===== config.mk =====
export PLATFORM = asap7
export DESIGN_NAME = and_2in_unit
export DESIGN_NICKNAME = d
export VERILOG_FILES = /design/src/rtl/and_2in_unit_edge_counter.sv /design/src/rtl/and_2in_unit.sv
export SDC_FILE = /design/constraint.sdc
export NUM_CORES = 1
export LEC_CHECK = 0
export ABC_AREA = 1
export BUFFER_PORTS_ARGS = -buffer_cell BUFx2_ASAP7_75t_R
export CAP_MARGIN = 20
export CORE_MARGIN = 1.2
export CORE_UTILIZATION = 51
export CORNER = TC
export CTS_CLUSTER_SIZE = 20
export DETAILED_ROUTE_END_ITERATION = 10
export PLACE_DENSITY_LB_ADDON = 0.3
export RECOVER_POWER = 50
export SYNTH_ARGS = -nofsm -noshare
export SYNTH_HDL_FRONTEND = slang
export SYNTH_SLANG_ARGS = --single-unit

===== constraint.sdc =====
# times in ps, capacitances in fF
create_clock -name clk -period 270 [get_ports clk]
set_input_delay 81 -clock clk [delete_from_list [all_inputs] [get_ports clk]]
set_output_delay 81 -clock clk [all_outputs]
set_load 1 [all_outputs]

===== src/rtl/and_2in_unit_edge_counter.sv =====
// rtl/and_2in_unit_edge_counter.sv - rise/fall pulse detector with saturating rise counter
module and_2in_unit_edge_counter #(
    parameter int COUNT_W = 16
) (
    input  logic               clk,
    input  logic               rst_n,
    input  logic               din,
    input  logic               cnt_clr,
    output logic               rise,
    output logic               fall,
    output logic [COUNT_W-1:0] rise_cnt
);

    localparam logic [COUNT_W-1:0] CNT_MAX = {COUNT_W{1'b1}};
    localparam logic [COUNT_W-1:0] CNT_ONE = COUNT_W'(1);

    logic prev;

    always_ff @(posedge clk or negedge rst_n) begin
        if (!rst_n) begin
            prev     <= 1'b0;
            rise     <= 1'b0;
            fall     <= 1'b0;
            rise_cnt <= '0;
        end else begin
            prev <= din;
            rise <= din & ~prev;
            fall <= ~din & prev;
            // clear wins over a same-cycle increment; counter sticks at max
            if (cnt_clr) begin
                rise_cnt <= '0;
            end else if (rise && (rise_cnt != CNT_MAX)) begin
                rise_cnt <= rise_cnt + CNT_ONE;
            end
        end
    end

endmodule


===== src/rtl/and_2in_unit.sv =====
// rtl/and_2in_unit.sv - bitwise 2-input AND with registered, edge-detected, counted copy
module and_2in_unit #(
    parameter int WIDTH   = 1,
    parameter int COUNT_W = 16
) (
    input  logic               clk,
    input  logic               rst_n,
    input  logic [WIDTH-1:0]   A,
    input  logic [WIDTH-1:0]   B,
    output logic [WIDTH-1:0]   Y,
    output logic [WIDTH-1:0]   y_q,
    output logic               rise,
    output logic               fall,
    input  logic               cnt_clr,
    output logic [COUNT_W-1:0] rise_cnt
);

    // Y is pure logic: independent of clk and rst_n
    assign Y = A & B;

    always_ff @(posedge clk or negedge rst_n) begin
        if (!rst_n) begin
            y_q <= '0;
        end else begin
            y_q <= Y;
        end
    end

    and_2in_unit_edge_counter #(
        .COUNT_W (COUNT_W)
    ) u_edge_counter (
        .clk      (clk),
        .rst_n    (rst_n),
        .din      (y_q[0]),
        .cnt_clr  (cnt_clr),
        .rise     (rise),
        .fall     (fall),
        .rise_cnt (rise_cnt)
    );

endmodule


==> results of run 1 <==
how the worst max path moves through the flow:
stage | to | slack, ps | cells after the start
CTS | u_edge_counter.rise_cnt[13] | 2 | 8
global placement | u_edge_counter.rise_cnt[10] | 12 | 7
floorplan | u_edge_counter.rise_cnt[13] | -24 | 7
detailed placement | u_edge_counter.rise_cnt[13] | 5 | 7
finish | rise_cnt[13] | 6 | 3
global route | rise_cnt[13] | 0.3 | 3
report_power, final:
part	leakage (nW)	total (mW)	internal, mW	switching, mW
combinational	14.0	0.0628	0.0273	0.0355
sequential	3.18	0.0735	0.0677	0.00576
clock	0.443	0.0521	0.0239	0.0282
worst max-delay path, cell delays in order, from the launching register on:
cell and delay, ps:
DFFASRHQNx1 72, BUFx3 29, INVx1 14, BUFx2 21
per-layer routing:
| layer | GRT usage (%) | up-vias | wire length, um |
|---|---|---|---|
| M7 | 0 | - | 0 |
| M6 | 0 | 0 | 0 |
| M1 | - | 581 | - |
| M5 | 2.271 | 0 | 16 |
| M3 | 12.57 | 90 | 197 |
| M4 | 1.597 | 17 | 32 |
| M2 | 12.98 | 793 | 136 |
cell type report:
cell class              instances  area (sq um)  share of cell area [%]
clock buffers                   4        0.3937                   1.507
multi-input cells             105         11.37                   43.53
flip-flops and latches         20         7.582                   29.02
well taps                      44         1.283                   4.911
tie cells                      20        0.8748                   3.348
repair buffers                 42         3.412                   13.06
inverters                      26         1.210                   4.632
sequential cells by signal, summed over array words and instances (netlist names):
signal and flops:
y_q 1, u_edge_counter.fall 1, u_edge_counter.rise_cnt 16, u_edge_counter.prev 1
u_edge_counter.rise 1
through the flow:
stage                     cells  util [%]  setup WS, ps  hold slack [ps]
after floorplan             174         -        -23.68            55.13
after global placement      252     67.75         12.47            53.80
after detailed placement    252     67.75         5.124            54.74
after CTS                   256     68.81         1.942            39.58
after global routing        261     70.22        0.3331            39.38
final                       261     70.22         6.299            38.27
logic make-up (layout without fill, tap and decap cells):
group,Yosys count,in the layout,synth area share (%)
xor gates and xnor gates,5,5,3.909
DFF,20,20,36.96
AOI/OAI and AO/OA,29,29,15.71
buffers and inverters,30,72,8.102
and+or+nand+nor,70,71,35.11
other,1,20,0.2132
layout by cell type (no fill, tap or decap), types with 4 or more instances in the layout:
cell	n
AND2x2	4
AO21x1	5
AOI21x1	16
BUFx2	27
BUFx3	16
DFFASRHQNx1	20
INVx1	24
NAND2x1	22
NOR2x1	23
NOR2x2	4
NOR3x1	7
OAI21x1	7
TIEHIx1	20
XOR2x2	5
what timing repair did:
item                       CTS  global route
setup endpoints to repair    0            14
setup buffers                0             4
gates resized for setup      0             2
==> results.yml, run 1 <==
placed_design:
  io_buffers: 24
  hpwlAfterDp_um: 295.4
  dpl_cell_area_sq_um: 25.21
  gp_congestion: 0.4869
floorplanning:
  coreArea_sq_um: 37.21
  row_count: 22
  ios: 25
  dieWidth_um: 8.742
  die-area_sq_um: 76.42
  die_h_um: 8.742
  start_util_pct: 55.13
synth:
  ys_warn_count: 1
  ys_ff_latch: 20
  yosys-top-cells-area: "DFFASRHQNx1 37%, NOR2x1 9.8%, NAND2x1 9.4%, AOI21x1 9.1%, NOR3x1 5.5%"
  syn_avg_cell_area_sq_um: 0.1323
  ys_types: 24
  yosys.area.top_type: "DFFASRHQNx1"
  synthTopCellsByCount: "24 x INVx1, 23 x NOR2x1, 22 x NAND2x1"
  ys.flop_type: "DFFASRHQNx1"
  netlist_area_sq_um: 20.51
  netlist.area_leader.share_pct: 36.96
  ys_async_sr_fraction_pct: 100.0
  seq_area_frac_synth_pct: 36.96
  syn_inst: 155
  yosys.cell_count.top_type: "INVx1"
routing:
  wl_per_cell_um: 1.467
  drc: 0
  firstDrtPassIters: 2
  drtIter0Drc: 21
  vias_per_cell: 5.674
  vias: 1481
  drt-total-wl_um: 383
  antenna_left: 0
setup_path:
  crit_path_end_kind: "output port"
  cp_max_fo: 3
  crit_arrival_ps: 183
  r2r_cells: 8
  rr_startpoint: "u_edge_counter.rise_cnt[8]"
  critPathLaunchType: "flop"
  crit_required_ps: 189
  critPathLaunch: "u_edge_counter.rise_cnt[13]"
  ff2ff_setup_slack_ps: 7
  critPathKind: "reg2out"
  timing.rr.end: "u_edge_counter.rise_cnt[13]"
flow_run:
  cap_violations: 0
final_layout:
  fillers: 204
  fin_nets: 223
  diodes: 0
  drive_above_1_share_pct: 30.41
  area_delta_synth_final_pct: 27.36
  design_area_sq_um: 26.13
cts:
  cts_sinks: 20
  h-tree-depth: 1
  cts_made_buffers: 3
  clk-insertion-delay-late_ps: 47
  postCtsHoldBufs: 0
  cts_tree: "done"
  cts_root_buf: "BUFx2"
  cts_buffer_depth: 2
  clkTransAtPathRegs_ps: 37
sta:
  maxSlewViolCount: 0
  fmax_mhz: 3792
  period_share_pct: 97.67
  tns_ps: 0
  worst-slew-pin-transition_ps: 89.95
  skew_ps: 4.209
  hold_viol_final: 0
  layout_min_cycle_time_ps: 263.7
  setup_viol: 0
  rsz0062_at_grt: "false"
  relSlewSlack_pct: 71.89
global_route:
  grt_pass1_wl_um: 605
  track_usage_pct: 6.045
  grt_overflow: 0
  grt_max_degree: 21
  grt_pass1_vias: 1400
pwr:
  p_total_mw: 0.1884
  p_leak_nw: 17.60
  power.density_nw_per_um2: 7211
  max-vdd-ir-drop_v: 0.002433
hold_path:
  min_path_type: "in2async"
run_status:
  status: "complete, no violations"
Power figures use the tool's default switching activity.
==> run 2: changes to the inputs <==
BUFFER_PORTS_ARGS = -buffer_cell BUFx4_ASAP7_75t_R   (was -buffer_cell BUFx2_ASAP7_75t_R)
CORE_UTILIZATION = 57   (was 51)
clock period = 281 ps   (was 270 ps; I/O delays follow)
==> run 2 against run 1 <==
  * Highest routed layer unchanged
  * Worst setup slack improved by 1.8 ps
  * Total power shrank 8.4%
  * Largest cell class unchanged
  * Routed wire length decreased by 2.3%
==> results.yml, run 2 (synthesis results as in run 1) <==
run_status:
  status: "complete, no violations"
placed_design:
  hpwlAfterDp_um: 304.3
  place_inst: 247
  pre_cts_ws_ps: 16.00
  gp_congestion: 0.4929
  io_buffers: 24
final_layout:
  stdcell_count: 253
  multi_input_area_sq_um: 11.37
  final_common_cell: "INVx1"
  largest_register_ffs: 16
  layout_common_cells: "24 x INVx1, 23 x NOR2x1, 23 x BUFx4"
  fillers: 196
  diodes: 0
  seq_area_sq_um: 7.582
  drive_above_1_share_pct: 28.44
  area_delta_synth_final_pct: 27.15
  top_register: "u_edge_counter.rise_cnt"
  fin_nets: 217
pwr:
  power.density_nw_per_um2: 6619
  p_leak_nw: 18.16
  max-vdd-ir-drop_v: 0.002423
sta:
  skew_ps: 4.412
  hold_viol_final: 0
  period_share_pct: 97.11
  worst-slew-pin-transition_ps: 88.56
  fmax_mhz: 3665
  rsz0062_at_grt: "false"
  maxSlewViolCount: 0
  relSlewSlack_pct: 72.32
  setup_viol: 0
  layout_setup_ws_ps: 8.131
  layout_min_cycle_time_ps: 272.9
setup_path:
  worst_path_max_delay_cell: "DFFASRHQNx1"
  cp.depth: 3
  cp.buffers_inverters: 3
  critPathTopFamily: "flip-flops"
  critPathKind: "reg2out"
  crit_path_end_kind: "output port"
  critPathLaunchType: "flop"
  r2r_cells: 8
  slowest_delay_ps: 72
  crit_required_ps: 197
  crit_arrival_ps: 189
  path_cells: "BUFx3 > INVx1 > BUFx4"
  cp_max_fo: 3
global_route:
  grt_max_degree: 21
  track_usage_pct: 7.171
  grt_overflow: 0
  grt_pass1_wl_um: 634
  grt_pass1_vias: 1384
routing:
  drtIter0Drc: 27
  vias_per_cell: 5.660
  vias: 1432
  drc: 0
  antenna_left: 0
  wl_per_cell_um: 1.478
  firstDrtPassIters: 2
  drt-total-wl_um: 374
cts:
  clk-insertion-delay-late_ps: 49
  cts_made_buffers: 3
  cts_root_buf: "BUFx2"
  cts_tree: "done"
  cts_buffer_depth: 2
  postCtsHoldBufs: 0
  clkTransAtPathRegs_ps: 38
  h-tree-depth: 1
  cts_sinks: 20
floorplanning:
  die_h_um: 8.399
  ios: 25
  start_util_pct: 60.91
  row_count: 21
  dieWidth_um: 8.399
  die-area_sq_um: 70.54
  coreArea_sq_um: 33.68
flow_run:
  cap_violations: 0
hold_path:
  min_path_type: "in2async"
## run 2: cell count changes in the layout (fill, tap and decap cells not counted)
cell    before  now
BUFx4        0   23
INVx3        0    1
BUFx3       16   11
BUFx8        1    0
BUFx4f       1    0
BUFx2       27    4
## run 2: path summary, 6_finish.rpt
kind,from,to,slack (ps)
min,rst_n,u_edge_counter.rise_cnt[5],40
max reg2reg,u_edge_counter.rise_cnt[1],u_edge_counter.rise_cnt[7],21
max,u_edge_counter.rise_cnt[7],rise_cnt[7],8
min reg2reg,y_q,u_edge_counter.prev,52
min in group clk,y_q,u_edge_counter.prev,52
max in group asynchronous,rst_n,u_edge_counter.prev,216
## run 2: per-layer routing
metal / GRT usage, % / part of all wire, % / wire (um) / up-vias
M1: - / - / - / 569
M2: 14.94 / 35 / 132 / 771
M3: 15.56 / 53 / 197 / 76
M4: 2.385 / 8.6 / 32 / 16
M5: 1.991 / 2.9 / 11 / 0
M6: 0 / 0 / 0 / 0
M7: 0 / 0 / 0 / -
## run 2: repair_timing
| action | 4_1_cts | 5_1_grt |
|---|---|---|
| setup endpoints to repair | 0 | 7 |
| setup buffers | 0 | 1 |
| hold endpoints to repair | 0 | 0 |
| resized for setup | 0 | 1 |
## run 2: area by class of cell
| class | count | area share [%] |
|---|---|---|
| Multi-Input combinational cell | 105 | 43.60 |
| Sequential cell | 20 | 29.07 |
| Timing Repair Buffer | 36 | 13.53 |
| Tap cell | 42 | 4.695 |
| Inverter | 26 | 4.639 |
| Tie cell | 20 | 3.354 |
| Clock buffer | 3 | 0.8385 |
| Clock inverter | 1 | 0.2795 |
## run 2: power by group
group	internal (mW)	switching, mW
Sequential	0.0651	0.00619
Clock	0.0126	0.0280
Combinational	0.0280	0.0328
## run 2: per-stage QoR
stage | utilization (%) | total power [mW] | hold WS (ps) | setup TNS (ps) | area (sq um)
2_1_floorplan | - | 0.1111 | 55.13 | -94.58 | 21.35
3_3_place_gp | 75.97 | 0.1322 | 53.46 | 0 | 25.59
3_5_place_dp | 75.97 | 0.1332 | 54.43 | 0 | 25.59
4_1_cts | 76.84 | 0.1727 | 35.73 | 0 | 25.88
5_1_grt | 77.45 | 0.1797 | 39.68 | 0 | 26.08
6_report | 77.45 | 0.1727 | 39.59 | 0 | 26.08
==> run 3: changes to the inputs <==
GPL_TIMING_DRIVEN = 0   (was unset)
==> run 3 against run 2 <==
  * Cell count increased by 2.4%
  * Global-route usage increased by 0.26 points
  * Critical path depth decreased by 1
  * Utilization increased by 2.0 points
  * Routed wire length increased by 6.1%
  * Fmax decreased by 0.53%
  * Final area increased by 2.6%
  * Critical path type unchanged
  * Critical endpoint is now rise_cnt[8]
  * Largest power group unchanged
==> results.yml, run 3 (synthesis results as in run 1) <==
run_status:
  status: "complete, no violations"
final_layout:
  diodes: 0
  drive_above_1_share_pct: 31.34
  area_delta_synth_final_pct: 30.42
  largest_register_ffs: 16
  fin_nets: 223
  layout_common_cells: "23 x INVx1, 23 x NOR2x1, 23 x BUFx4"
  top_register: "u_edge_counter.rise_cnt"
placed_design:
  io_buffers: 23
  hpwlAfterDp_um: 293.4
  pre_cts_ws_ps: -38.45
  gp_congestion: 0.4924
floorplanning:
  die-area_sq_um: 70.54
  dieWidth_um: 8.399
  ios: 25
  coreArea_sq_um: 33.68
  start_util_pct: 60.91
  row_count: 21
  die_h_um: 8.399
pwr:
  p_sw_mw: 0.06613
  pwr-share-clk_pct: 27.4
  max-vdd-ir-drop_v: 0.002342
  p_leak_nw: 19.73
  power_frac_seq_pct: 40.2
  p_total_mw: 0.1826
  power.density_nw_per_um2: 6823
  p_comb_share_pct: 32.4
  p_sw_share_pct: 36.23
  intPower_mw: 0.1164
sta:
  period_share_pct: 97.62
  skew_ps: 5.085
  layout_setup_ws_ps: 6.678
  layout_min_cycle_time_ps: 274.3
  whs_ps: 37.43
  maxSlewViolCount: 0
  worst-slew-pin-transition_ps: 90.26
  tns_ps: 0
  setup_viol: 0
  relSlewSlack_pct: 71.79
  fmax_mhz: 3645
  hold_viol_final: 0
setup_path:
  cp_max_fo: 4
  critPathKind: "reg2out"
  worst_path_max_delay_cell: "DFFASRHQNx1"
  path_cells: "INVx1 > BUFx4"
  crit_path_end_kind: "output port"
  crit_arrival_ps: 190
  critPathTopFamily: "flip-flops"
  slowest_delay_ps: 77
  crit_required_ps: 197
  cp.buffers_inverters: 2
  critPathLaunchType: "flop"
  ff2ff_setup_slack_ps: 8
cts:
  clkTransAtPathRegs_ps: 38
  h-tree-depth: 1
  cts_buffer_depth: 2
  cts_tree: "done"
  clk-insertion-delay-late_ps: 48
  postCtsHoldBufs: 0
  cts_sinks: 20
  cts_root_buf: "BUFx2"
  cts_made_buffers: 3
routing:
  drtIter0Drc: 18
  firstDrtPassIters: 2
  vias_per_cell: 5.792
  vias: 1500
  antenna_left: 0
  dr.max_layer_used: "M5"
  wl_m2_um: 140
  wl_per_cell_um: 1.533
  route.m3.wl_um: 216
  wl_m4_um: 30
  drc: 0
  drt-total-wl_um: 397
global_route:
  grt_max_degree: 21
  track_usage_pct: 7.433
  grt_pass1_wl_um: 662
  grt_overflow: 0
  grt_pass1_vias: 1487
flow_run:
  cap_violations: 0
hold_path:
  min_path_type: "in2async"
-- run 3: timing repair --
action | in CTS | in global routing
endpoints found under the setup margin | 16 | 17
cloned | 1 | 0
pin swaps | 1 | 2
resized for setup | 0 | 3
setup buffers | 11 | 5
-- run 3: power groups by stage --
stage / sequential (mW) / combinational [mW] / clock, mW
2_1_floorplan: 0.0750 / 0.0360 / 0
3_3_place_gp: 0.0760 / 0.0516 / 0
5_1_grt: 0.0741 / 0.0623 / 0.0530
4_1_cts: 0.0737 / 0.0572 / 0.0496
3_5_place_dp: 0.0763 / 0.0525 / 0
6_report: 0.0734 / 0.0591 / 0.0501
-- run 3: per-layer routing --
metal / track usage (%) / up-vias
M1: - / 580
M2: 15.00 / 831
M3: 16.85 / 74
M4: 2.445 / 15
M5: 1.680 / 0
M6: 0 / 0
M7: 0 / -
-- run 3: final cells by class --
| class | instances | area (sq um) |
|---|---|---|
| Fill cell | 174 | 6.926 |
| Buffer | 4 | 0.4520 |
| Tap cell | 42 | 1.225 |
| Sequential cell | 20 | 7.582 |
| Inverter | 26 | 1.225 |
| Clock buffer | 4 | 0.3937 |
| Timing Repair Buffer | 39 | 3.718 |
| Multi-Input combinational cell | 104 | 11.28 |
| Tie cell | 20 | 0.8748 |
-- run 3: worst register-to-register path, delay by kind of cell (launching register included) --
| family | cells | stage delay (ps) |
|---|---|---|
| and+or+nand+nor | 4 | 107 |
| AOI/OAI and AO/OA | 2 | 61 |
| buffers and inverters | 1 | 20 |
| DFF | 1 | 78 |
-- run 3: per-stage QoR --
stage,area (sq um),std cells,util (%)
6_report,26.75,259,79.44
5_1_grt,26.75,259,79.44
4_1_cts,26.35,255,78.23
3_5_place_dp,24.92,239,73.98
3_3_place_gp,24.92,239,73.98
2_1_floorplan,21.35,174,-
-- run 3: final timing paths --
path / startpoint / to / cells after the start
max: u_edge_counter.rise_cnt[8] / rise_cnt[8] / 2
max reg2reg: u_edge_counter.rise_cnt[1] / u_edge_counter.rise_cnt[7] / 7
min in group clk: y_q / u_edge_counter.prev / 1
min reg2reg: y_q / u_edge_counter.prev / 1
max in group asynchronous: rst_n / u_edge_counter.rise_cnt[15] / 1
min: rst_n / u_edge_counter.rise_cnt[11] / 1
